The PDK used here is IHP SG13G2 with a modified .lib file: the timing, capacitance and power values were changed, while the .lef, .gds and wire RC files are unchanged. All results below are for the modified .lib, and differ from what the original PDK gives.

==> config.mk <==
export PLATFORM = ihp-sg13g2
export DESIGN_NAME = fetch_prefetch_unit
export DESIGN_NICKNAME = d
export VERILOG_FILES = /design/src/rtl/fetch_prefetch_unit.sv
export SDC_FILE = /design/constraint.sdc
export NUM_CORES = 1
export LEC_CHECK = 0
export BUFFER_PORTS_ARGS = -buffer_cell sg13g2_buf_2
export CAP_MARGIN = 25
export CORE_ASPECT_RATIO = 1.1
export CORE_MARGIN = 24
export CORE_UTILIZATION = 50
export DETAILED_ROUTE_END_ITERATION = 8
export LIB_FILES = /design/modified/sg13g2_stdcell_typ_1p20V_25C.lib
export PLACE_DENSITY = 0.71
export REMOVE_ABC_BUFFERS = 1
export SYNTH_ARGS = -nofsm -noshare
export SYNTH_HDL_FRONTEND = slang
export SYNTH_SLANG_ARGS = --single-unit
==> constraint.sdc <==
create_clock -name clk -period 2.6 [get_ports clk]
set_input_delay 0.26 -clock clk [delete_from_list [all_inputs] [get_ports clk]]
set_output_delay 0.26 -clock clk [all_outputs]
set_load 0.02 [all_outputs]
==> src/rtl/fetch_prefetch_unit.sv <==
// Instruction fetch stage: issues 4-word bursts to main memory, buffers the returned words
// in a prefetch FIFO and hands them to decode. Optional counters are enabled by FETCH_PERF_EN.
module fetch_prefetch_unit #(
  parameter int                        ADDRESS_SIZE  = 32,
  parameter int                        DATA_SIZE     = 32,
  parameter logic [ADDRESS_SIZE-1:0]   START_ADDRESS = 32'h80020000,
  parameter int                        FIFO_DEPTH    = 8
) (
  input  logic                    clk,
  input  logic                    rst,
  input  logic                    redirect,
  input  logic [ADDRESS_SIZE-1:0] redirect_pc,
  output logic [ADDRESS_SIZE-1:0] mem_addr,
  output logic [1:0]              mem_acc_size,
  output logic                    mem_en,
  output logic                    mem_wren,
  input  logic                    mem_busy,
  input  logic [DATA_SIZE-1:0]    mem_d_out,
  output logic [DATA_SIZE-1:0]    insn,
  output logic [ADDRESS_SIZE-1:0] insn_pc,
  output logic                    insn_valid,
  input  logic                    insn_ready
`ifdef FETCH_PERF_EN
  ,
  output logic [31:0]             perf_bursts,
  output logic [31:0]             perf_squashed
`endif
);

  localparam int PW = $clog2(FIFO_DEPTH);
  localparam int CW = PW + 1;

  typedef enum logic [1:0] {IDLE, ISSUE, BURST, DRAIN} state_t;

  state_t                  r_state;
  state_t                  w_nextState;
  logic [1:0]              r_beat;
  logic [ADDRESS_SIZE-1:0] r_fetchPc;
  logic [ADDRESS_SIZE-1:0] r_memAddr;

  logic [DATA_SIZE-1:0]    r_dataMem [FIFO_DEPTH];
  logic [ADDRESS_SIZE-1:0] r_pcMem   [FIFO_DEPTH];
  logic [PW-1:0]           r_wrPtr;
  logic [PW-1:0]           r_rdPtr;
  logic [CW-1:0]           r_count;

  logic                    w_issue;
  logic                    w_push;
  logic                    w_squash;
  logic                    w_pop;
  logic                    w_room;
  logic                    w_lastBeat;
  logic [ADDRESS_SIZE-1:0] w_redirectPc;
  logic [ADDRESS_SIZE-1:0] w_beatPc;

  assign w_lastBeat   = (r_beat == 2'd3);
  assign w_room       = (r_count <= CW'(FIFO_DEPTH - 4));
  assign w_redirectPc = redirect_pc & ~ADDRESS_SIZE'(3);
  assign w_beatPc     = r_memAddr + ADDRESS_SIZE'({r_beat, 2'b00});
  assign w_pop        = insn_valid && insn_ready;

  always_ff @(posedge clk) begin
    if (rst) r_state <= IDLE;
    else     r_state <= w_nextState;
  end

  // A burst cannot be aborted, so a redirect mid-burst must still wait out every beat.
  always_comb begin
    w_nextState = r_state;
    case (r_state)
      IDLE:    if (!redirect && w_room && !mem_busy) w_nextState = ISSUE;
      ISSUE:   w_nextState = redirect ? DRAIN : BURST;
      BURST:   if (w_lastBeat) w_nextState = IDLE;
               else if (redirect) w_nextState = DRAIN;
      DRAIN:   if (w_lastBeat) w_nextState = IDLE;
      default: w_nextState = IDLE;
    endcase
  end

  always_comb begin
    w_issue  = 1'b0;
    w_push   = 1'b0;
    w_squash = 1'b0;
    case (r_state)
      ISSUE: w_issue = 1'b1;
      BURST: begin
        w_push   = !redirect;
        w_squash = redirect;
      end
      DRAIN: w_squash = 1'b1;
      default: ;
    endcase
  end

  always_ff @(posedge clk) begin
    if (rst) begin
      r_beat    <= 2'd0;
      r_fetchPc <= START_ADDRESS;
      r_memAddr <= START_ADDRESS;
    end else begin
      if (r_state == ISSUE)
        r_beat <= 2'd0;
      else if (r_state == BURST || r_state == DRAIN)
        r_beat <= r_beat + 2'd1;

      // Latching the burst address keeps mem_addr stable even if fetch_pc is redirected mid-burst.
      if (r_state == IDLE && w_nextState == ISSUE)
        r_memAddr <= r_fetchPc;

      if (redirect)
        r_fetchPc <= w_redirectPc;
      else if (r_state == BURST && w_lastBeat)
        r_fetchPc <= r_memAddr + ADDRESS_SIZE'(16);
    end
  end

  always_ff @(posedge clk) begin
    if (w_push) begin
      r_dataMem[r_wrPtr] <= mem_d_out;
      r_pcMem[r_wrPtr]   <= w_beatPc;
    end
  end

  always_ff @(posedge clk) begin
    if (rst || redirect) begin
      r_wrPtr <= '0;
      r_rdPtr <= '0;
      r_count <= '0;
    end else begin
      if (w_push) r_wrPtr <= r_wrPtr + PW'(1);
      if (w_pop)  r_rdPtr <= r_rdPtr + PW'(1);
      case ({w_push, w_pop})
        2'b10:   r_count <= r_count + CW'(1);
        2'b01:   r_count <= r_count - CW'(1);
        default: r_count <= r_count;
      endcase
    end
  end

  always_ff @(posedge clk) begin
    if (!rst)
      assert (!(w_push && !w_pop && r_count == CW'(FIFO_DEPTH)));
  end

  assign insn_valid   = (r_count != '0);
  assign insn         = insn_valid ? r_dataMem[r_rdPtr] : '0;
  assign insn_pc      = insn_valid ? r_pcMem[r_rdPtr]   : '0;
  assign mem_addr     = r_memAddr;
  assign mem_en       = w_issue;
  assign mem_acc_size = 2'b01;
  assign mem_wren     = 1'b0;

`ifdef FETCH_PERF_EN
  logic [31:0] r_perfBursts;
  logic [31:0] r_perfSquashed;

  always_ff @(posedge clk) begin
    if (rst) begin
      r_perfBursts   <= '0;
      r_perfSquashed <= '0;
    end else begin
      if (w_issue && r_perfBursts != '1)    r_perfBursts   <= r_perfBursts + 32'd1;
      if (w_squash && r_perfSquashed != '1) r_perfSquashed <= r_perfSquashed + 32'd1;
    end
  end

  assign perf_bursts   = r_perfBursts;
  assign perf_squashed = r_perfSquashed;
`endif

endmodule
==> ihp-sg13g2_excerpts/config.mk <==
# Excerpt of ihp-sg13g2/config.mk
# A value set with ?= is a default, which the design's own settings replace.
export DONT_USE_CELLS += \
sg13g2_lgcp_1 \
sg13g2_sighold \
sg13g2_slgcp_1 \
sg13g2_dfrbp_2
export IO_PLACER_V ?= Metal2
export IO_PLACER_H ?= Metal3
export CORE_MARGIN ?= 17.5
export PLACE_DENSITY ?= 0.65
export MIN_ROUTING_LAYER    ?= Metal2
export MAX_ROUTING_LAYER    ?= Metal5
==> ihp-sg13g2_excerpts/tech.lef <==
# Excerpt of ihp-sg13g2/lef/sg13g2_tech.lef
LAYER Metal2
  TYPE ROUTING ;
  DIRECTION VERTICAL ;
  PITCH 0.48 ;
  WIDTH 0.20 ;
END Metal2
LAYER Metal3
  TYPE ROUTING ;
  DIRECTION HORIZONTAL ;
  PITCH 0.42 ;
  WIDTH 0.20 ;
END Metal3
LAYER Metal4
  TYPE ROUTING ;
  DIRECTION VERTICAL ;
  PITCH 0.48 ;
  WIDTH 0.20 ;
END Metal4
LAYER Metal5
  TYPE ROUTING ;
  DIRECTION HORIZONTAL ;
  PITCH 0.42 ;
  WIDTH 0.20 ;
END Metal5
# Excerpt of ihp-sg13g2/lef/sg13g2_stdcell.lef
SITE CoreSite
  CLASS CORE ;
  SIZE 0.48 BY 3.78 ;
END CoreSite
==> ihp-sg13g2_excerpts/setRC.tcl <==
# Excerpt of ihp-sg13g2/setRC.tcl
# kohm/um and pF/um, for estimates until the routed wires are extracted.
set_layer_rc -layer Metal2 -resistance 2.53519E-03 -capacitance 1.69121E-04
set_layer_rc -layer Metal3 -resistance 1.54329E-03 -capacitance 1.82832E-04
set_layer_rc -layer Metal4 -resistance 6.31424E-04 -capacitance 1.66454E-04
set_layer_rc -layer Metal5 -resistance 6.84051E-04 -capacitance 8.57431E-05
set_wire_rc -signal -resistance 2.07259E-03 -capacitance 1.73072E-04
set_wire_rc -clock -resistance 2.48603E-03 -capacitance 1.44812E-04
==> ihp-sg13g2_excerpts/modified/cells.lib <==
/* Modified .lib (not the original IHP SG13G2 values) */
/* Excerpt of the modified library that the flow read. Cells: for some kinds of gate, the type with
   the most instances after synthesis of run 1. Some cells of the worst setup path after layout of
   run 1 are included. Delay tables are given for some arcs of that path, cut to the rows and
   columns near its slews and loads. Where several tables fit an arc's edges, the slowest sets its
   delay; tables that set no delay on this path are left out. The other tables are samples, cut to
   their first index points. Everything else is left out. */
/* /design/modified/sg13g2_stdcell_typ_1p20V_25C.lib (modified) */
library (sg13g2_stdcell_typ_1p20V_25C) {
  delay_model : table_lookup;
  capacitive_load_unit (1,pf);
  leakage_power_unit : "1pW";
  time_unit : "1ns";
  voltage_unit : "1V";
  input_threshold_pct_fall : 50;
  input_threshold_pct_rise : 50;
  nom_voltage : 1.2;
  output_threshold_pct_fall : 50;
  output_threshold_pct_rise : 50;
  slew_lower_threshold_pct_fall : 20;
  slew_lower_threshold_pct_rise : 20;
  slew_upper_threshold_pct_fall : 80;
  slew_upper_threshold_pct_rise : 80;
  power_lut_template (POWER_7x7ds1) {
    variable_1 : input_transition_time;
    variable_2 : total_output_net_capacitance;
  }
  lu_table_template (TIMING_DELAY_7x7ds1) {
    variable_1 : input_net_transition;
    variable_2 : total_output_net_capacitance;
  }
  power_lut_template (passive_POWER_7x1ds1) {
    variable_1 : input_transition_time;
  }
  cell (sg13g2_a21oi_1) {
    area : 9.072;
    cell_leakage_power : 44.646;
    pin (Y) {
      direction : "output";
      function : "!((A1*A2)+B1)";
      timing () {
        related_pin : "A2";
        timing_sense : negative_unate;
        timing_type : combinational;
        cell_fall (TIMING_DELAY_7x7ds1) {
          index_1 ("0.0186, 0.0966, 0.174");
          index_2 ("0.001, 0.0234");
          values ( \
            "0.039791, 0.125801", \
            "0.0659979, 0.159781", \
            "0.0832249, 0.18921" \
          );
        }
      }
    }
    pin (A1) {
      direction : "input";
      capacitance : 0.00331531;
      rise_capacitance : 0.00328451;
      fall_capacitance : 0.00334611;
    }
    pin (A2) {
      direction : "input";
      capacitance : 0.00335444;
      rise_capacitance : 0.0034054;
      fall_capacitance : 0.00330348;
    }
    pin (B1) {
      direction : "input";
      capacitance : 0.00316612;
      rise_capacitance : 0.00324368;
      fall_capacitance : 0.00308857;
    }
  }
  cell (sg13g2_and3_1) {
    area : 12.7008;
    cell_leakage_power : 93.8637;
    pin (X) {
      direction : "output";
      function : "(A*B*C)";
      timing () {
        related_pin : "A";
        timing_sense : positive_unate;
        timing_type : combinational;
        cell_rise (TIMING_DELAY_7x7ds1) {
          index_1 ("0.0186, 0.0966, 0.174");
          index_2 ("0.001, 0.0234, 0.039");
          values ( \
            "0.149235, 0.274743, 0.347722", \
            "0.202022, 0.328378, 0.401835", \
            "0.240449, 0.369353, 0.442846" \
          );
        }
      }
    }
    pin (A) {
      direction : "input";
      capacitance : 0.00238358;
      rise_capacitance : 0.00237688;
      fall_capacitance : 0.00239026;
    }
    pin (B) {
      direction : "input";
      capacitance : 0.00236355;
      rise_capacitance : 0.00240314;
      fall_capacitance : 0.00232395;
    }
    pin (C) {
      direction : "input";
      capacitance : 0.00237113;
      rise_capacitance : 0.00242201;
      fall_capacitance : 0.00232025;
    }
  }
  cell (sg13g2_buf_1) {
    area : 7.2576;
    cell_leakage_power : 44.1268;
    pin (X) {
      direction : "output";
      function : "A";
    }
    pin (A) {
      direction : "input";
      capacitance : 0.00194652;
      rise_capacitance : 0.00197175;
      fall_capacitance : 0.00192128;
    }
  }
  cell (sg13g2_buf_2) {
    area : 9.072;
    pin (X) {
      direction : "output";
      function : "A";
      timing () {
        related_pin : "A";
        timing_sense : positive_unate;
        timing_type : combinational;
        cell_fall (TIMING_DELAY_7x7ds1) {
          index_1 ("0.0186, 0.0966");
          index_2 ("0.001, 0.0468, 0.078");
          values ( \
            "0.0647106, 0.129922, 0.167168", \
            "0.103168, 0.169758, 0.207094" \
          );
        }
      }
    }
    pin (A) {
      direction : "input";
      capacitance : 0.00225256;
      rise_capacitance : 0.00229018;
      fall_capacitance : 0.00221495;
    }
  }
  cell (sg13g2_dfrbpq_1) {
    area : 48.9888;
    cell_leakage_power : 219.522;
    pin (Q) {
      direction : "output";
      function : "IQ";
    }
    pin (CLK) {
      direction : "input";
      capacitance : 0.00224344;
      rise_capacitance : 0.00240517;
      fall_capacitance : 0.00205475;
      internal_power () {
        rise_power (passive_POWER_7x1ds1) {
          index_1 ("0.0186, 0.0966");
          values ( \
            "0.0114887, 0.0110869" \
          );
        }
      }
    }
    pin (D) {
      direction : "input";
      capacitance : 0.00114989;
      rise_capacitance : 0.00114172;
      fall_capacitance : 0.00115807;
    }
    pin (RESET_B) {
      direction : "input";
      capacitance : 0.00412019;
      rise_capacitance : 0.00412824;
      fall_capacitance : 0.00411349;
    }
    ff (IQ,IQN) {
      clear : "RESET_B'";
      clocked_on : "CLK";
      next_state : "D";
    }
  }
  cell (sg13g2_dfrbpq_2) {
    area : 50.8032;
    pin (Q) {
      direction : "output";
      function : "IQ";
      timing () {
        related_pin : "CLK";
        timing_sense : non_unate;
        timing_type : rising_edge;
        cell_rise (TIMING_DELAY_7x7ds1) {
          index_1 ("0.0186, 0.0966");
          index_2 ("0.001, 0.0468, 0.078");
          values ( \
            "0.288064, 0.411501, 0.486423", \
            "0.352648, 0.47607, 0.550935" \
          );
        }
      }
    }
    pin (CLK) {
      direction : "input";
      capacitance : 0.00225104;
      rise_capacitance : 0.00241305;
      fall_capacitance : 0.00206203;
    }
    pin (D) {
      direction : "input";
      capacitance : 0.00115286;
      rise_capacitance : 0.0011448;
      fall_capacitance : 0.00116092;
    }
    pin (RESET_B) {
      direction : "input";
      capacitance : 0.00415588;
      rise_capacitance : 0.00416427;
      fall_capacitance : 0.00414889;
    }
    ff (IQ,IQN) {
      clear : "RESET_B'";
      clocked_on : "CLK";
      next_state : "D";
    }
  }
  cell (sg13g2_inv_1) {
    area : 5.4432;
    cell_leakage_power : 42.2121;
    pin (Y) {
      direction : "output";
      function : "!(A)";
      timing () {
        related_pin : "A";
        timing_sense : negative_unate;
        timing_type : combinational;
        cell_rise (TIMING_DELAY_7x7ds1) {
          index_1 ("0.0186, 0.0966, 0.174");
          index_2 ("0.001, 0.0234");
          values ( \
            "0.0275567, 0.113762", \
            "0.0533768, 0.170688", \
            "0.0662755, 0.21578" \
          );
        }
      }
    }
    pin (A) {
      direction : "input";
      capacitance : 0.00301082;
      rise_capacitance : 0.00306516;
      fall_capacitance : 0.0029565;
    }
  }
  cell (sg13g2_mux2_1) {
    area : 18.144;
    cell_leakage_power : 93.6088;
    pin (X) {
      direction : "output";
      function : "(!S*A0)+(S*A1)";
      internal_power () {
        related_pin : "S";
        rise_power (POWER_7x7ds1) {
          index_1 ("0.0186, 0.0966, 0.174");
          index_2 ("0.001, 0.0234");
          values ( \
            "0.0144321, 0.0150372", \
            "0.0142868, 0.0148613", \
            "0.0142372, 0.0146991" \
          );
        }
      }
    }
    pin (A0) {
      direction : "input";
      capacitance : 0.00291958;
      rise_capacitance : 0.00296416;
      fall_capacitance : 0.00287498;
    }
    pin (A1) {
      direction : "input";
      capacitance : 0.00302884;
      rise_capacitance : 0.00307325;
      fall_capacitance : 0.00298444;
    }
    pin (S) {
      direction : "input";
      capacitance : 0.00530283;
      rise_capacitance : 0.00535142;
      fall_capacitance : 0.00525423;
    }
  }
  cell (sg13g2_mux4_1) {
    area : 38.1024;
    pin (X) {
      direction : "output";
      function : "(A0*(!S0*!S1))+(A1*(S0*!S1))+(A2*(!S0*S1))+(A3*(S0*S1))";
      timing () {
        related_pin : "S0";
        timing_sense : negative_unate;
        timing_type : combinational;
        when : "(A2 * !A3 * S1)";
        cell_fall (TIMING_DELAY_7x7ds1) {
          index_1 ("0.0966, 0.174");
          index_2 ("0.001, 0.0234, 0.039");
          values ( \
            "0.304756, 0.4098, 0.462235", \
            "0.337591, 0.44252, 0.494385" \
          );
        }
      }
    }
    pin (A0) {
      direction : "input";
      capacitance : 0.00292152;
      rise_capacitance : 0.00296717;
      fall_capacitance : 0.00287587;
    }
    pin (A1) {
      direction : "input";
      capacitance : 0.00289773;
      rise_capacitance : 0.00294058;
      fall_capacitance : 0.00285489;
    }
    pin (A2) {
      direction : "input";
      capacitance : 0.0029201;
      rise_capacitance : 0.00296394;
      fall_capacitance : 0.00287627;
    }
    pin (A3) {
      direction : "input";
      capacitance : 0.00298495;
      rise_capacitance : 0.00302756;
      fall_capacitance : 0.00294233;
    }
    pin (S0) {
      direction : "input";
      capacitance : 0.00866122;
      rise_capacitance : 0.0103222;
      fall_capacitance : 0.00700025;
    }
    pin (S1) {
      direction : "input";
      capacitance : 0.00526895;
      rise_capacitance : 0.00532697;
      fall_capacitance : 0.00521094;
    }
  }
  cell (sg13g2_nand2_1) {
    area : 7.2576;
    cell_leakage_power : 57.6844;
    pin (Y) {
      direction : "output";
      function : "!(A*B)";
      internal_power () {
        related_pin : "B";
        rise_power (POWER_7x7ds1) {
          index_1 ("0.0186, 0.0966, 0.174");
          index_2 ("0.001, 0.0234, 0.039");
          values ( \
            "0.00337594, 0.00363128, 0.00358857", \
            "0.00311193, 0.00339569, 0.00340468", \
            "0.00331327, 0.00328896, 0.00335319" \
          );
        }
      }
    }
    pin (A) {
      direction : "input";
      capacitance : 0.00271277;
      rise_capacitance : 0.00275198;
      fall_capacitance : 0.00267357;
    }
    pin (B) {
      direction : "input";
      capacitance : 0.00279943;
      rise_capacitance : 0.00291027;
      fall_capacitance : 0.00268859;
    }
  }
  cell (sg13g2_nand2b_1) {
    area : 9.072;
    pin (Y) {
      direction : "output";
      function : "!(!A_N*B)";
      timing () {
        related_pin : "B";
        timing_sense : negative_unate;
        timing_type : combinational;
        cell_rise (TIMING_DELAY_7x7ds1) {
          index_1 ("0.0186, 0.0966, 0.174");
          index_2 ("0.001, 0.0234");
          values ( \
            "0.0434201, 0.150209", \
            "0.0868831, 0.222154", \
            "0.109848, 0.279675" \
          );
        }
      }
    }
    pin (A_N) {
      direction : "input";
      capacitance : 0.00210765;
      rise_capacitance : 0.00213577;
      fall_capacitance : 0.00207952;
    }
    pin (B) {
      direction : "input";
      capacitance : 0.00284385;
      rise_capacitance : 0.00295509;
      fall_capacitance : 0.00273262;
    }
  }
  cell (sg13g2_nor2_1) {
    area : 7.2576;
    cell_leakage_power : 33.1694;
    pin (Y) {
      direction : "output";
      function : "!(A+B)";
      timing () {
        related_pin : "A";
        timing_sense : negative_unate;
        timing_type : combinational;
        cell_rise (TIMING_DELAY_7x7ds1) {
          index_1 ("0.0186, 0.0966");
          index_2 ("0.001, 0.0234, 0.039");
          values ( \
            "0.059566, 0.245542, 0.373028", \
            "0.0931671, 0.289737, 0.417652" \
          );
        }
      }
    }
    pin (A) {
      direction : "input";
      capacitance : 0.00349678;
      rise_capacitance : 0.00346401;
      fall_capacitance : 0.00352956;
    }
    pin (B) {
      direction : "input";
      capacitance : 0.00335692;
      rise_capacitance : 0.00344169;
      fall_capacitance : 0.00327214;
    }
  }
  cell (sg13g2_o21ai_1) {
    area : 9.072;
    cell_leakage_power : 43.0576;
    pin (Y) {
      direction : "output";
      function : "!((A1+A2)*B1)";
      timing () {
        related_pin : "A1";
        timing_sense : negative_unate;
        timing_type : combinational;
        cell_rise (TIMING_DELAY_7x7ds1) {
          index_1 ("0.0186, 0.0966");
          index_2 ("0.001, 0.0234");
          values ( \
            "0.0648363, 0.216918", \
            "0.0924879, 0.248351" \
          );
        }
      }
    }
    pin (A1) {
      direction : "input";
      capacitance : 0.0030344;
      rise_capacitance : 0.00311776;
      fall_capacitance : 0.00295103;
    }
    pin (A2) {
      direction : "input";
      capacitance : 0.00300654;
      rise_capacitance : 0.00317479;
      fall_capacitance : 0.00283829;
    }
    pin (B1) {
      direction : "input";
      capacitance : 0.00288867;
      rise_capacitance : 0.00296966;
      fall_capacitance : 0.00280768;
    }
  }
  cell (sg13g2_or2_1) {
    area : 9.072;
    cell_leakage_power : 48.2559;
    pin (X) {
      direction : "output";
      function : "(A+B)";
      timing () {
        related_pin : "A";
        timing_sense : positive_unate;
        timing_type : combinational;
        cell_rise (TIMING_DELAY_7x7ds1) {
          index_1 ("0.0186, 0.0966");
          index_2 ("0.001, 0.0234");
          values ( \
            "0.077786, 0.168831", \
            "0.129072, 0.220839" \
          );
        }
      }
    }
    pin (A) {
      direction : "input";
      capacitance : 0.00281437;
      rise_capacitance : 0.0028036;
      fall_capacitance : 0.00282514;
    }
    pin (B) {
      direction : "input";
      capacitance : 0.00261872;
      rise_capacitance : 0.00267781;
      fall_capacitance : 0.00255961;
    }
  }
  cell (sg13g2_tiehi) {
    area : 7.2576;
    cell_leakage_power : 37.1623;
    pin (L_HI) {
      direction : "output";
      function : "1";
    }
  }
  cell (sg13g2_xnor2_1) {
    area : 14.5152;
    cell_leakage_power : 109.07;
    pin (Y) {
      direction : "output";
      function : "!(A^B)";
      timing () {
        related_pin : "A";
        timing_sense : non_unate;
        timing_type : combinational;
        cell_rise (TIMING_DELAY_7x7ds1) {
          index_1 ("0.0186, 0.0966");
          index_2 ("0.001, 0.0234, 0.039");
          values ( \
            "0.0854019, 0.292672, 0.433865", \
            "0.128642, 0.343175, 0.48494" \
          );
        }
      }
    }
    pin (A) {
      direction : "input";
      capacitance : 0.00668993;
      rise_capacitance : 0.00672943;
      fall_capacitance : 0.00665043;
    }
    pin (B) {
      direction : "input";
      capacitance : 0.00605509;
      rise_capacitance : 0.00608044;
      fall_capacitance : 0.00602974;
    }
  }
}
Results with the modified .lib:
* Use of the excerpt's cells after synthesis of run 1
Instances and area:
- dfrbpq_1 | number 593, area 29050.4 um^2
- nand2_1 | number 360, area 2612.7 um^2
- mux2_1 | number 280, area 5080.3 um^2
- o21ai_1 | number 213, area 1932.3 um^2
- a21oi_1 | number 175, area 1587.6 um^2
- buf_1 | number 155, area 1124.9 um^2
- mux4_1 | number 128, area 4877.1 um^2
- buf_2 | number 93, area 843.7 um^2
- nor2_1 | number 81, area 587.9 um^2
- nand2b_1 | number 67, area 607.8 um^2
- xnor2_1 | number 49, area 711.2 um^2
- or2_1 | number 17, area 154.2 um^2
- inv_1 | number 13, area 70.8 um^2
- and3_1 | number 4, area 50.8 um^2
- tiehi | number 1, area 7.3 um^2
- types not in the excerpt (23) | number 206, area 2786.3 um^2
- all cells | number 2435, area 52085.4 um^2

* Worst setup path after layout of run 1, arc by arc
With extracted wires. A load is pins plus wire; the timer also models wire resistance, so a delay can differ from the table's value at that load.
Launch: kind flip-flop to output port, launch clock arrival 0.3370 ns
Arcs:
- dfrbpq_2 | arc CLK -> Q, edge in and out rise -> rise, input wire delay 0.0000 ns, input transition 0.0245 ns, load 0.0377 pF, arc delay 0.3914 ns
- buf_2 | arc A -> X, edge in and out rise -> rise, input wire delay 0.0013 ns, input transition 0.1493 ns, load 0.0539 pF, arc delay 0.2027 ns
- buf_1 | arc A -> X, edge in and out rise -> rise, input wire delay 0.0016 ns, input transition 0.1239 ns, load 0.0240 pF, arc delay 0.1678 ns
- buf_4 | arc A -> X, edge in and out rise -> rise, input wire delay 0.0004 ns, input transition 0.1109 ns, load 0.0985 pF, arc delay 0.2090 ns
- buf_2 | arc A -> X, edge in and out rise -> rise, input wire delay 0.0036 ns, input transition 0.1164 ns, load 0.0637 pF, arc delay 0.2060 ns
- mux4_1 | arc S0 -> X, edge in and out rise -> fall, input wire delay 0.0005 ns, input transition 0.1446 ns, load 0.0069 pF, arc delay 0.3529 ns
- nand2b_1 | arc B -> Y, edge in and out fall -> rise, input wire delay 0.0001 ns, input transition 0.0647 ns, load 0.0064 pF, arc delay 0.0991 ns
- a21oi_1 | arc A2 -> Y, edge in and out rise -> fall, input wire delay 0.0001 ns, input transition 0.0789 ns, load 0.0056 pF, arc delay 0.0789 ns
- buf_2 | arc A -> X, edge in and out fall -> fall, input wire delay 0.0001 ns, input transition 0.0563 ns, load 0.0224 pF, arc delay 0.1139 ns
At the end point: data arrival time 2.1667 ns, data required time 2.3400 ns, slack 0.1733 ns

Results with the modified .lib:
==> metrics.txt, run 1 <==
# TYPE chip_impl_metric gauge
chip_impl_info{name="run_status",value="finished with violations"} 1
chip_impl_info{name="violations_in_the_final_reports",value="max-fanout violations"} 1
chip_impl_metric{name="critPathArrivalTime",unit="ns"} 2.17
chip_impl_metric{name="rrSetupSlack",unit="ns"} 0.19
chip_impl_metric{name="fp.coreArea",unit="um^2"} 102000
chip_impl_metric{name="number_of_buffers_added_on_ports",unit=""} 164
chip_impl_metric{name="routed_wl",unit="mm"} 95.9
chip_impl_metric{name="ir_drop",unit="mV"} 33.4
chip_impl_metric{name="maxSlewViolCount",unit=""} 0
chip_impl_metric{name="nets",unit=""} 3402
chip_impl_metric{name="seq_area_frac_synth",unit=""} 0.558
chip_impl_metric{name="wl_per_cell",unit="um"} 28.7
chip_impl_metric{name="synth_cell_type_count",unit=""} 38
chip_impl_info{name="critPathKind",value="flip-flop to primary output"} 1
chip_impl_metric{name="clock-skew-final",unit="ns"} 0.0144
chip_impl_metric{name="cts_made_buffers",unit=""} 92
chip_impl_metric{name="synth.cell_area",unit="um^2"} 52100
chip_impl_metric{name="globalplace.congestion",unit=""} 0.530
chip_impl_metric{name="max-clock-path-buffers",unit=""} 3
chip_impl_metric{name="floorplan.initialDensity",unit=""} 0.509
chip_impl_metric{name="clock_tree.htree_level_count",unit=""} 4
chip_impl_metric{name="cts_hold_buf",unit=""} 0
chip_impl_metric{name="period_needed",unit="ns"} 2.43
chip_impl_metric{name="grt_overflow_total",unit=""} 0
chip_impl_metric{name="transition_time_at_the_pin_with_the_least_slew_margin",unit="ns"} 0.726
chip_impl_metric{name="fp-row-count",unit=""} 88
chip_impl_metric{name="layout_worst_path_cycle_share",unit=""} 0.933
chip_impl_metric{name="fp.dieH",unit="um"} 387
chip_impl_metric{name="global_route_wire_length_before_repair",unit="mm"} 147
chip_impl_info{name="cts_tree",value="built"} 1
chip_impl_metric{name="worst_r2r_path_depth",unit=""} 8
chip_impl_metric{name="drt.antenna.violating_nets",unit=""} 0
chip_impl_metric{name="vias_in_the_first_global_route",unit=""} 20600
chip_impl_metric{name="finalHoldViolations",unit=""} 0
chip_impl_metric{name="required",unit="ns"} 2.34
chip_impl_info{name="cts.root.buffer_cell",value="buf_16"} 1
chip_impl_metric{name="remaining_drc_errors",unit=""} 0
chip_impl_metric{name="clock.fmax",unit="GHz"} 0.412
chip_impl_metric{name="hold_path_depth",unit=""} 2
chip_impl_metric{name="number_of_storage_elements_in_the_synthesis_netlist",unit=""} 593
chip_impl_metric{name="largest_net_degree_at_the_start_of_global_routing",unit=""} 17
chip_impl_metric{name="n_tap_cell",unit=""} 0
chip_impl_metric{name="p_per_area",unit="nW/um^2"} 428
chip_impl_info{name="grt-busiest-layer",value="Metal2"} 1
chip_impl_metric{name="drive_gt1_frac",unit=""} 0.107
chip_impl_info{name="cp-start-kind",value="flip-flop"} 1
chip_impl_metric{name="insertion_delay",unit="ns"} 0.35
chip_impl_metric{name="headroom_to_the_max_slew_limit",unit=""} 0.711
chip_impl_metric{name="finalCoreUtilization",unit=""} 0.606
chip_impl_info{name="hold_path.class",value="primary input to flip-flop"} 1
chip_impl_metric{name="grt_antenna_before_repair",unit=""} 0
chip_impl_metric{name="dp.final_hpwl",unit="mm"} 73.7
chip_impl_metric{name="fp.dieArea",unit="um^2"} 137000
chip_impl_metric{name="total_of_endpoints_with_negative_setup_slack_in_the_final_report",unit=""} 0
chip_impl_info{name="yosys_most_used_dff",value="dfrbpq_1"} 1
chip_impl_metric{name="max_cap_viol_count",unit=""} 0
chip_impl_metric{name="avgViaCountPerCell",unit=""} 5.82
chip_impl_metric{name="globalRoutemetal4Util",unit=""} 0.000492
chip_impl_metric{name="cts_sinks",unit=""} 593
chip_impl_metric{name="final-instance-count-excl-fill",unit=""} 3338
chip_impl_metric{name="synthCells",unit=""} 2435
chip_impl_metric{name="place_inst",unit=""} 3221
chip_impl_metric{name="globalRoutemetal3Util",unit=""} 0.148
chip_impl_metric{name="die_width",unit="um"} 356
chip_impl_metric{name="p_leak",unit="nW"} 1710
chip_impl_metric{name="path_clk_slew",unit="ns"} 0.02
chip_impl_metric{name="synthesized_area_divided_by_synthesized_cell_count",unit="um^2"} 21.4
chip_impl_metric{name="yosys_warnings",unit=""} 1
chip_impl_metric{name="syn2layout_area_growth",unit="%"} 19.0
chip_impl_metric{name="track_usage",unit=""} 0.0899
chip_impl_metric{name="grt_use_metal2",unit=""} 0.218
chip_impl_metric{name="dr_total_vias",unit=""} 19400
chip_impl_metric{name="worst-path-max-fanout",unit=""} 8
chip_impl_metric{name="finalWorstSetupSlack",unit="ns"} 0.173
chip_impl_metric{name="boundaryPins",unit=""} 170
chip_impl_metric{name="antenna_cells_inserted",unit=""} 0
chip_impl_metric{name="dp_worst_setup_slack",unit="ns"} 0.0215
chip_impl_info{name="grt_setup_unrepaired",value="no"} 1
chip_impl_metric{name="fanout_violations",unit=""} 1
chip_impl_info{name="setup.worst_path.end_class",value="primary output"} 1
chip_impl_metric{name="1st_pass_router_iterations",unit=""} 5
chip_impl_metric{name="drt_first_iter_violations",unit=""} 846
[layer usage]
metal	wire length, um	share of wire
Metal2	51000	0.53
Metal3	43400	0.45
Metal4	1550	0.016
Metal5	0	0
[flip-flops by register name (all words and copies together), names as in the netlist, named ones only]
signal,cells
r_fetchPc,32
r_state,2
mem_addr,32
r_dataMem,256
r_rdPtr,3
r_count,4
r_pcMem,256
r_beat,2
r_wrPtr,3
[what timing repair did]
action	in CTS	in global routing
endpoints found under the hold margin	0	0
resized for setup	4	5
pin swaps	2	7
setup buffers	3	15
setup endpoints to repair	16	133
[synth_stat cells, types with 7 or more instances]
library cell,instances,area [um^2]
a21o_1,8,102
dfrbpq_1,593,29100
buf_8,21,495
inv_1,13,70.8
mux2_1,280,5080
buf_4,31,450
buf_2,93,844
nand2b_1,67,608
nor3_1,23,209
nor4_2,10,218
or2_1,17,154
xnor2_1,49,711
a22oi_1,16,174
buf_1,155,1120
nor2b_1,19,172
nand4_1,10,109
nor2_1,81,588
nor4_1,7,76.2
a21oi_1,175,1590
xor2_1,12,174
nand2_1,360,2610
o21ai_1,213,1930
mux4_1,128,4880
nand3_1,21,191
[power by group]
part           switching, mW  internal, mW  total (mW)
combinational          0.570          1.08        1.65
clock                   2.41          8.75        11.2
sequential             0.186          13.5        13.7
total                   3.16          23.4        26.5
[through the flow]
| step | cell area, um^2 | power, mW | TNS (ns) | hold WS, ns |
|---|---|---|---|---|
| 4_1_cts | 61900 | 26.6 | 0 | 0.0828 |
| 6_report | 62000 | 26.5 | 0 | 0.129 |
| 3_5_place_dp | 57400 | 15.5 | 0 | 0.459 |
| 3_3_place_gp | 57400 | 15.4 | 0 | 0.452 |
| 5_1_grt | 62000 | 27.1 | 0 | 0.0983 |
| 2_1_floorplan | 53400 | 15.1 | -1224.54 | 0.335 |
[cells by family after synthesis]
kind of cell              after synthesis  synth area share
and+or+nand+nor                       640             0.101
DFF                                   593             0.558
AOI/OAI and AO/OA                     415            0.0737
muxes                                 408             0.191
buffers and inverters                 316            0.0592
xor gates and xnor gates               61            0.0170
other                                   2          0.000279
[worst max-delay path: stages (launching register included)]
cell,delay (ns)
dfrbpq_2,0.39
buf_2,0.20
buf_1,0.17
buf_4,0.21
buf_2,0.21
mux4_1,0.35
nand2b_1,0.10
a21oi_1,0.08
buf_2,0.11
[worst paths after layout]
kind	from	end
hold reg to reg	r_pcMem[7][22]$_DFFE_PP_	r_pcMem[7][22]$_DFFE_PP_
setup / recovery	flip-flop	insn[6]
setup reg to reg	mem_addr[11]$_SDFFE_PP0P_	r_pcMem[0][30]$_DFFE_PP_
hold / removal	rst	r_fetchPc[16]$_SDFFE_PP0P_
[cell type report]
type | instances | area [um^2]
inverter | 14 | 78.0
clock buffer | 99 | 4450
multi-input combinational | 1524 | 19900
fill | 4944 | 40300
tie | 596 | 4330
sequential | 593 | 29100
timing repair buffer | 512 | 4150
[placed cells by master, fill, tap and decap left out, types with 80 or more instances in the layout]
cell type  synthesis  layout
tiehi              1     594
dfrbpq_1         593     592
nand2_1          360     360
mux2_1           280     280
buf_1            155     277
buf_2             93     235
o21ai_1          213     213
a21oi_1          175     175
mux4_1           128     128
buf_16             2      98
nor2_1            81      80
No activity file was read; power rests on OpenSTA's default activity.
==> inputs of run 2 (changes only) <==
Settings changed: ABC_AREA set to 1.
Results with the modified .lib:
==> metrics.txt, run 2 <==
# TYPE chip_impl_metric gauge
chip_impl_info{name="run_status",value="finished with violations"} 1
chip_impl_info{name="violations_in_the_final_reports",value="max-fanout violations"} 1
chip_impl_info{name="synthTopCellsByCount",value="631 x o21ai_1, 593 x dfrbpq_1, 586 x a21oi_1"} 1
chip_impl_metric{name="routed_wl",unit="mm"} 103
chip_impl_metric{name="grt_overflow_total",unit=""} 0
chip_impl_metric{name="headroom_to_the_max_slew_limit",unit=""} 0.709
chip_impl_metric{name="cts_sinks",unit=""} 593
chip_impl_metric{name="clock.fmax",unit="GHz"} 0.409
chip_impl_metric{name="yosys_warnings",unit=""} 1
chip_impl_metric{name="n_tap_cell",unit=""} 0
chip_impl_metric{name="global_route_wire_length_before_repair",unit="mm"} 160
chip_impl_info{name="synth_most_common_cell",value="o21ai_1"} 1
chip_impl_metric{name="clock-skew-final",unit="ns"} 0.0152
chip_impl_metric{name="clock_tree.htree_level_count",unit=""} 4
chip_impl_info{name="cp-start-kind",value="flip-flop"} 1
chip_impl_metric{name="boundaryPins",unit=""} 170
chip_impl_metric{name="fanout_violations",unit=""} 1
chip_impl_metric{name="antenna_cells_inserted",unit=""} 0
chip_impl_metric{name="required",unit="ns"} 2.73
chip_impl_metric{name="die_width",unit="um"} 357
chip_impl_metric{name="transition_time_at_the_pin_with_the_least_slew_margin",unit="ns"} 0.730
chip_impl_metric{name="syn2layout_area_growth",unit="%"} 20.4
chip_impl_info{name="critPathKind",value="flip-flop to flip-flop"} 1
chip_impl_metric{name="avgViaCountPerCell",unit=""} 5.58
chip_impl_metric{name="track_usage",unit=""} 0.0963
chip_impl_metric{name="synthCells",unit=""} 3320
chip_impl_metric{name="drt_first_iter_violations",unit=""} 1129
chip_impl_metric{name="drive_gt1_frac",unit=""} 0.0874
chip_impl_metric{name="dp_worst_setup_slack",unit="ns"} 0.0105
chip_impl_metric{name="maxSlewViolCount",unit=""} 0
chip_impl_metric{name="metal4_wirelength",unit="mm"} 2.98
chip_impl_info{name="yosys_most_used_dff",value="dfrbpq_1"} 1
chip_impl_metric{name="cts_made_buffers",unit=""} 92
chip_impl_info{name="synth_area_leader_cell",value="dfrbpq_1"} 1
chip_impl_metric{name="vias_in_the_first_global_route",unit=""} 24300
chip_impl_metric{name="globalRoutemetal4Util",unit=""} 0
chip_impl_metric{name="dr_total_vias",unit=""} 24100
chip_impl_metric{name="max_cap_viol_count",unit=""} 0
chip_impl_metric{name="fp.coreArea",unit="um^2"} 104000
chip_impl_metric{name="largest_net_degree_at_the_start_of_global_routing",unit=""} 17
chip_impl_info{name="layout.cells.most_common_list",value="631 x o21ai_1, 594 x tiehi, 591 x dfrbpq_1"} 1
chip_impl_metric{name="p_per_area",unit="nW/um^2"} 419
chip_impl_metric{name="number_of_buffers_added_on_ports",unit=""} 164
chip_impl_metric{name="metal3WireLength",unit="mm"} 48.5
chip_impl_metric{name="1st_pass_router_iterations",unit=""} 5
chip_impl_metric{name="synthesized_area_divided_by_synthesized_cell_count",unit="um^2"} 15.9
chip_impl_info{name="top_regs",value="r_dataMem (256), r_pcMem (256)"} 1
chip_impl_metric{name="yosysTopAreaCellShare",unit=""} 0.551
chip_impl_metric{name="fp.dieArea",unit="um^2"} 139000
chip_impl_metric{name="globalRoutemetal3Util",unit=""} 0.165
chip_impl_metric{name="critPathArrivalTime",unit="ns"} 2.58
chip_impl_metric{name="rrSetupSlack",unit="ns"} 0.15
chip_impl_metric{name="grt_antenna_before_repair",unit=""} 0
chip_impl_metric{name="nets",unit=""} 4377
chip_impl_metric{name="finalWorstSetupSlack",unit="ns"} 0.154
chip_impl_metric{name="wirelength_metal2",unit="mm"} 51.9
chip_impl_info{name="timing.critical_path.from",value="mem_addr[9]$_SDFFE_PP0P_"} 1
chip_impl_info{name="r2r-end",value="r_pcMem[3][26]$_DFFE_PP_"} 1
chip_impl_metric{name="postPlaceCellArea",unit="um^2"} 58800
chip_impl_metric{name="fp-row-count",unit=""} 89
chip_impl_info{name="cts_tree",value="built"} 1
chip_impl_metric{name="fp.dieH",unit="um"} 388
chip_impl_metric{name="p_leak",unit="nW"} 1670
chip_impl_info{name="setup.worst_path.end_class",value="flip-flop"} 1
chip_impl_info{name="worstHoldEndpoint",value="r_fetchPc[7]$_SDFFE_PP0P_"} 1
chip_impl_metric{name="max-clock-path-buffers",unit=""} 3
chip_impl_metric{name="layout_worst_path_cycle_share",unit=""} 0.941
chip_impl_metric{name="insertion_delay",unit="ns"} 0.35
chip_impl_info{name="mostFrequentLayoutCell",value="o21ai_1"} 1
chip_impl_metric{name="remaining_drc_errors",unit=""} 0
chip_impl_metric{name="post-route-cell-area",unit="um^2"} 63400
chip_impl_metric{name="worst_r2r_path_depth",unit=""} 10
chip_impl_metric{name="finalHoldViolations",unit=""} 0
chip_impl_metric{name="path_clk_slew",unit="ns"} 0.03
chip_impl_metric{name="grt_use_metal2",unit=""} 0.225
chip_impl_metric{name="globalplace.congestion",unit=""} 0.523
chip_impl_metric{name="ir_drop",unit="mV"} 24.8
chip_impl_metric{name="hold_path_depth",unit=""} 2
chip_impl_info{name="hold_path.class",value="primary input to flip-flop"} 1
chip_impl_info{name="grt-busiest-layer",value="Metal2"} 1
chip_impl_metric{name="total_of_endpoints_with_negative_setup_slack_in_the_final_report",unit=""} 0
chip_impl_metric{name="period_needed",unit="ns"} 2.45
chip_impl_metric{name="synth.cell_area",unit="um^2"} 52700
chip_impl_metric{name="number_of_storage_elements_in_the_synthesis_netlist",unit=""} 593
chip_impl_metric{name="drt.antenna.violating_nets",unit=""} 0
chip_impl_info{name="ys_top_cells_by_area",value="dfrbpq_1 55%, o21ai_1 11%, a21oi_1 10%, nor2_1 4.7%, nand2_1 4.4%"} 1
chip_impl_metric{name="wl_per_cell",unit="um"} 24.0
chip_impl_metric{name="synth_cell_type_count",unit=""} 35
chip_impl_metric{name="worst-path-max-fanout",unit=""} 8
chip_impl_metric{name="dp.final_hpwl",unit="mm"} 79.2
chip_impl_metric{name="floorplan.initialDensity",unit=""} 0.507
chip_impl_info{name="cts.root.buffer_cell",value="buf_16"} 1
chip_impl_info{name="worstReg2RegStart",value="mem_addr[9]$_SDFFE_PP0P_"} 1
chip_impl_metric{name="seq_area_frac_synth",unit=""} 0.551
chip_impl_info{name="min-delay-start",value="rst"} 1
-- run 2: cell count changes after synthesis, sizes merged, moves of 8 or more --
cell,previous run,this run
a21oi,176,594
a22oi,16,31
buf,302,327
inv,14,273
mux2,280,68
mux4,128,0
nand2,363,335
nand2b,67,9
nor2,81,351
nor4,17,1
o21ai,213,631
or2,17,0
xnor2,49,22
xor2,12,4
-- run 2: how the worst max path moves through the flow --
stage	end
2_1_floorplan	insn[0]
3_3_place_gp	r_pcMem[2][24]$_DFFE_PP_
3_5_place_dp	r_pcMem[5][26]$_DFFE_PP_
4_1_cts	r_pcMem[4][26]$_DFFE_PP_
5_1_grt	r_pcMem[6][18]$_DFFE_PP_
6_report	r_pcMem[3][26]$_DFFE_PP_
-- run 2: cell type report --
cell class | count | area [um^2]
tie cells | 596 | 4330
clock buffers | 99 | 4450
fillers | 5441 | 40500
repair buffers | 627 | 4950
multi-input cells | 2125 | 19200
flip-flops and latches | 593 | 29100
inverters | 273 | 1510
-- run 2: logic make-up after synthesis --
group | after synthesis | synth area share
xor+xnor | 26 | 0.00716
buf+inv | 600 | 0.0850
mux | 68 | 0.0234
compound gates | 1267 | 0.221
flops | 593 | 0.551
simple gates | 764 | 0.112
other cells | 2 | 0.000276
-- run 2: worst max-delay path: stages (launching register included) --
cell,delay [ns]
dfrbpq_1,0.39
inv_1,0.21
nor3_2,0.19
nand3_1,0.18
buf_2,0.17
nor2_2,0.16
nand2_2,0.16
nor2_2,0.11
xnor2_1,0.35
buf_4,0.24
a21oi_1,0.06
-- run 2: repair_timing --
item | in CTS | in global routing
resized for setup | 0 | 24
hold buffers | 0 | 0
setup buffers | 0 | 15
endpoints found under the setup margin | 0 | 184
-- run 2: routing by layer --
metal / part of all wire / vias to the layer above
Metal4: 0.029 / 2
Metal3: 0.47 / 433
Metal5: 0.00029 / -
Metal1: - / 12900
Metal2: 0.50 / 10700
-- run 2: through the flow --
| stage | util | setup TNS, ns | hold WS, ns | power, mW | std cells |
|---|---|---|---|---|---|
| 2_1_floorplan | - | -1382.99 | 0.335 | 15.0 | 3587 |
| 3_3_place_gp | 0.566 | 0 | 0.434 | 15.4 | 4199 |
| 3_5_place_dp | 0.566 | 0 | 0.441 | 15.4 | 4199 |
| 4_1_cts | 0.608 | 0 | 0.0938 | 26.6 | 4298 |
| 5_1_grt | 0.610 | -0.180 | 0.0866 | 27.2 | 4313 |
| 6_report | 0.610 | 0 | 0.134 | 26.6 | 4313 |
-- run 2: report_power, final --
group	internal, mW	switching [mW]
clock network	8.75	2.45
logic	0.836	0.769
registers	13.6	0.196
==> inputs of run 3 (changes only) <==
--- a/config.mk
+++ b/config.mk
@@ -13,4 +13,5 @@
 export CORE_UTILIZATION = 50
 export DETAILED_ROUTE_END_ITERATION = 8
+export GPL_TIMING_DRIVEN = 0
 export LIB_FILES = /design/modified/sg13g2_stdcell_typ_1p20V_25C.lib
 export PLACE_DENSITY = 0.71
==> constraint.sdc (replaced) <==
create_clock -name clk -period 2.6 [get_ports clk]
set_input_delay 0.52 -clock clk [delete_from_list [all_inputs] [get_ports clk]]
set_output_delay 0.52 -clock clk [all_outputs]
set_load 0.02 [all_outputs]
Results with the modified .lib:
==> metrics.txt, run 3 (synthesis gave the netlist of run 2 again) <==
# TYPE chip_impl_metric gauge
chip_impl_info{name="critPathKind",value="flip-flop to flip-flop"} 1
chip_impl_metric{name="drive_gt1_frac",unit=""} 0.128
chip_impl_metric{name="drt.antenna.violating_nets",unit=""} 0
chip_impl_metric{name="post-route-cell-area",unit="um^2"} 64300
chip_impl_metric{name="global_route_wire_length_before_repair",unit="mm"} 179
chip_impl_metric{name="grt_use_metal2",unit=""} 0.261
chip_impl_metric{name="fp-row-count",unit=""} 89
chip_impl_info{name="run_status",value="finished with violations"} 1
chip_impl_metric{name="syn2layout_area_growth",unit="%"} 22.0
chip_impl_info{name="setup.worst_path.end_class",value="flip-flop"} 1
chip_impl_info{name="cp-start-kind",value="flip-flop"} 1
chip_impl_metric{name="remaining_drc_errors",unit=""} 0
chip_impl_metric{name="place_inst",unit=""} 4126
chip_impl_info{name="worstHoldEndpoint",value="r_fetchPc[3]$_SDFFE_PP0P_"} 1
chip_impl_metric{name="1st_pass_router_iterations",unit=""} 5
chip_impl_metric{name="crit_buf_inv",unit=""} 6
chip_impl_metric{name="rrSetupSlack",unit="ns"} 0.10
chip_impl_info{name="grt-busiest-layer",value="Metal2"} 1
chip_impl_metric{name="n_tap_cell",unit=""} 0
chip_impl_metric{name="grt_antenna_before_repair",unit=""} 1
chip_impl_info{name="top_regs",value="r_dataMem (256), r_pcMem (256)"} 1
chip_impl_metric{name="layout_worst_path_cycle_share",unit=""} 0.960
chip_impl_metric{name="worst_r2r_path_depth",unit=""} 14
chip_impl_metric{name="p_per_area",unit="nW/um^2"} 415
chip_impl_info{name="cp_common_cell",value="buf_8"} 1
chip_impl_metric{name="insertion_delay",unit="ns"} 0.35
chip_impl_metric{name="fp.dieArea",unit="um^2"} 139000
chip_impl_metric{name="transition_time_at_the_pin_with_the_least_slew_margin",unit="ns"} 0.902
chip_impl_metric{name="fanout_violations",unit=""} 1
chip_impl_info{name="cts.root.buffer_cell",value="buf_16"} 1
chip_impl_info{name="violations_in_the_final_reports",value="max-fanout violations"} 1
chip_impl_metric{name="wl_per_cell",unit="um"} 28.1
chip_impl_metric{name="track_usage",unit=""} 0.111
chip_impl_metric{name="hold_path_depth",unit=""} 3
chip_impl_metric{name="number_of_buffers_added_on_ports",unit=""} 164
chip_impl_metric{name="finalWorstSetupSlack",unit="ns"} 0.105
chip_impl_metric{name="power",unit="mW"} 26.7
chip_impl_metric{name="globalRoutemetal3Util",unit=""} 0.187
chip_impl_info{name="min-delay-start",value="redirect_pc[3]"} 1
chip_impl_metric{name="ir_drop",unit="mV"} 10.0
chip_impl_metric{name="nets",unit=""} 4358
chip_impl_metric{name="maxSlewViolCount",unit=""} 0
chip_impl_metric{name="boundaryPins",unit=""} 170
chip_impl_metric{name="worst-path-max-fanout",unit=""} 8
chip_impl_metric{name="routed_wl",unit="mm"} 121
chip_impl_info{name="cp_slowest_cell",value="dfrbpq_2"} 1
chip_impl_metric{name="grt_overflow_total",unit=""} 0
chip_impl_metric{name="delay_of_the_slowest_cell_on_the_worst_path",unit="ns"} 0.36
chip_impl_metric{name="cts_sinks",unit=""} 593
chip_impl_metric{name="required",unit="ns"} 2.73
chip_impl_info{name="grt_setup_unrepaired",value="yes"} 1
chip_impl_info{name="mostFrequentLayoutCell",value="o21ai_1"} 1
chip_impl_metric{name="p_leak",unit="nW"} 1660
chip_impl_metric{name="headroom_to_the_max_slew_limit",unit=""} 0.640
chip_impl_metric{name="globalRoutemetal4Util",unit=""} 0.00327
chip_impl_metric{name="critPathArrivalTime",unit="ns"} 2.63
chip_impl_metric{name="floorplan.initialDensity",unit=""} 0.507
chip_impl_metric{name="cts_made_buffers",unit=""} 92
chip_impl_metric{name="period_needed",unit="ns"} 2.50
chip_impl_metric{name="clock_tree.htree_level_count",unit=""} 4
chip_impl_metric{name="antenna_cells_inserted",unit=""} 0
chip_impl_metric{name="globalplace.congestion",unit=""} 0.523
chip_impl_metric{name="largest_net_degree_at_the_start_of_global_routing",unit=""} 17
chip_impl_metric{name="final-instance-count-excl-fill",unit=""} 4294
chip_impl_metric{name="postPlaceCellArea",unit="um^2"} 58200
chip_impl_info{name="crit_family",value="simple AND/OR/NAND/NOR gates"} 1
chip_impl_metric{name="finalHoldViolations",unit=""} 0
chip_impl_metric{name="fp.dieH",unit="um"} 388
chip_impl_info{name="layout.cells.most_common_list",value="631 x o21ai_1, 594 x tiehi, 582 x dfrbpq_1"} 1
chip_impl_metric{name="drt_first_iter_violations",unit=""} 1373
chip_impl_metric{name="vias_in_the_first_global_route",unit=""} 24900
chip_impl_metric{name="filler_cells_inserted",unit=""} 5299
chip_impl_metric{name="avgViaCountPerCell",unit=""} 5.85
chip_impl_metric{name="fp.coreArea",unit="um^2"} 104000
chip_impl_metric{name="clock.fmax",unit="GHz"} 0.401
chip_impl_metric{name="clock-skew-final",unit="ns"} 0.0145
chip_impl_info{name="worstReg2RegStart",value="mem_addr[6]$_SDFFE_PP0P_"} 1
chip_impl_metric{name="max_cap_viol_count",unit=""} 0
chip_impl_info{name="hold_path.class",value="primary input to flip-flop"} 1
chip_impl_metric{name="die_width",unit="um"} 357
chip_impl_info{name="cts_tree",value="built"} 1
chip_impl_metric{name="total_of_endpoints_with_negative_setup_slack_in_the_final_report",unit=""} 0
chip_impl_metric{name="dr_total_vias",unit=""} 25100
chip_impl_metric{name="dp_worst_setup_slack",unit="ns"} -1.25
chip_impl_metric{name="dp.final_hpwl",unit="mm"} 89.6
chip_impl_metric{name="max-clock-path-buffers",unit=""} 3
chip_impl_metric{name="cts_hold_buf",unit=""} 0
chip_impl_info{name="path_cells",value="nand3_1 -> buf_2 -> buf_8 -> nor2_2 -> nand3_1 -> buf_2 -> buf_8 -> buf_8 -> nor2_2 -> nand2_2 -> nor2_2 -> xnor2_1 -> buf_8 -> a21oi_1"} 1
chip_impl_metric{name="path_clk_slew",unit="ns"} 0.03
chip_impl_info{name="r2r-end",value="r_pcMem[3][26]$_DFFE_PP_"} 1
[run 3: final cells by class]
type	count	area [um^2]	area share
Multi-Input combinational cell	2125	19300	0.300
Tie cell	596	4330	0.0673
Clock buffer	99	4450	0.0693
Inverter	273	1530	0.0238
Timing Repair Buffer	608	5580	0.0868
Sequential cell	593	29100	0.452
[run 3: worst reg2reg max path, delay by kind of cell (launching register included)]
family          cells  stage delay (ns)
simple gates        6             0.94
buf+inv             6             0.71
flops               1             0.36
xor+xnor            1             0.22
compound gates      1             0.06
[run 3: stage by stage]
| step | util | hold WS, ns | setup TNS [ns] |
|---|---|---|---|
| 2_1_floorplan | - | 0.403 | -1496.85 |
| 3_3_place_gp | 0.534 | 0.421 | -3870.08 |
| 3_5_place_dp | 0.560 | 0.426 | -284.81 |
| 4_1_cts | 0.611 | 0.379 | 0 |
| 5_1_grt | 0.618 | 0.388 | -1.58 |
| 6_report | 0.618 | 0.433 | 0 |
[run 3: power by group]
part / switching, mW / internal, mW
combinational: 0.814 / 0.863
sequential: 0.202 / 13.6
clock: 2.47 / 8.75
total: 3.49 / 23.2
[run 3: worst max path at each step]
stage / startpoint / endpoint / slack, ns / depth (start not counted)
floorplan: flip-flop / insn[0] / -10.93 / 5
finish: mem_addr[6]$_SDFFE_PP0P_ / r_pcMem[3][26]$_DFFE_PP_ / 0.10 / 14
global placement: flip-flop / insn_pc[19] / -22.86 / 6
CTS: mem_addr[5]$_SDFFE_PP0P_ / r_pcMem[7][30]$_DFFE_PP_ / 0.0003 / 14
detailed placement: mem_addr[4]$_SDFFE_PP0P_ / r_pcMem[0][26]$_DFFE_PP_ / -1.25 / 8
global route: mem_addr[6]$_SDFFE_PP0P_ / r_pcMem[5][28]$_DFFE_PP_ / -0.09 / 15
[run 3: repair_timing]
item	in CTS	in global routing
setup endpoints to repair	370	310
setup buffers	44	29
resized for setup	159	114
endpoints found under the hold margin	0	0
pin swaps	28	20
[run 3: per-layer routing]
metal | vias up | wire, um | share of wire
Metal1 | 12800 | - | -
Metal2 | 11600 | 59600 | 0.49
Metal5 | - | 50 | 0.00041
Metal3 | 702 | 56000 | 0.46
Metal4 | 9 | 5150 | 0.043
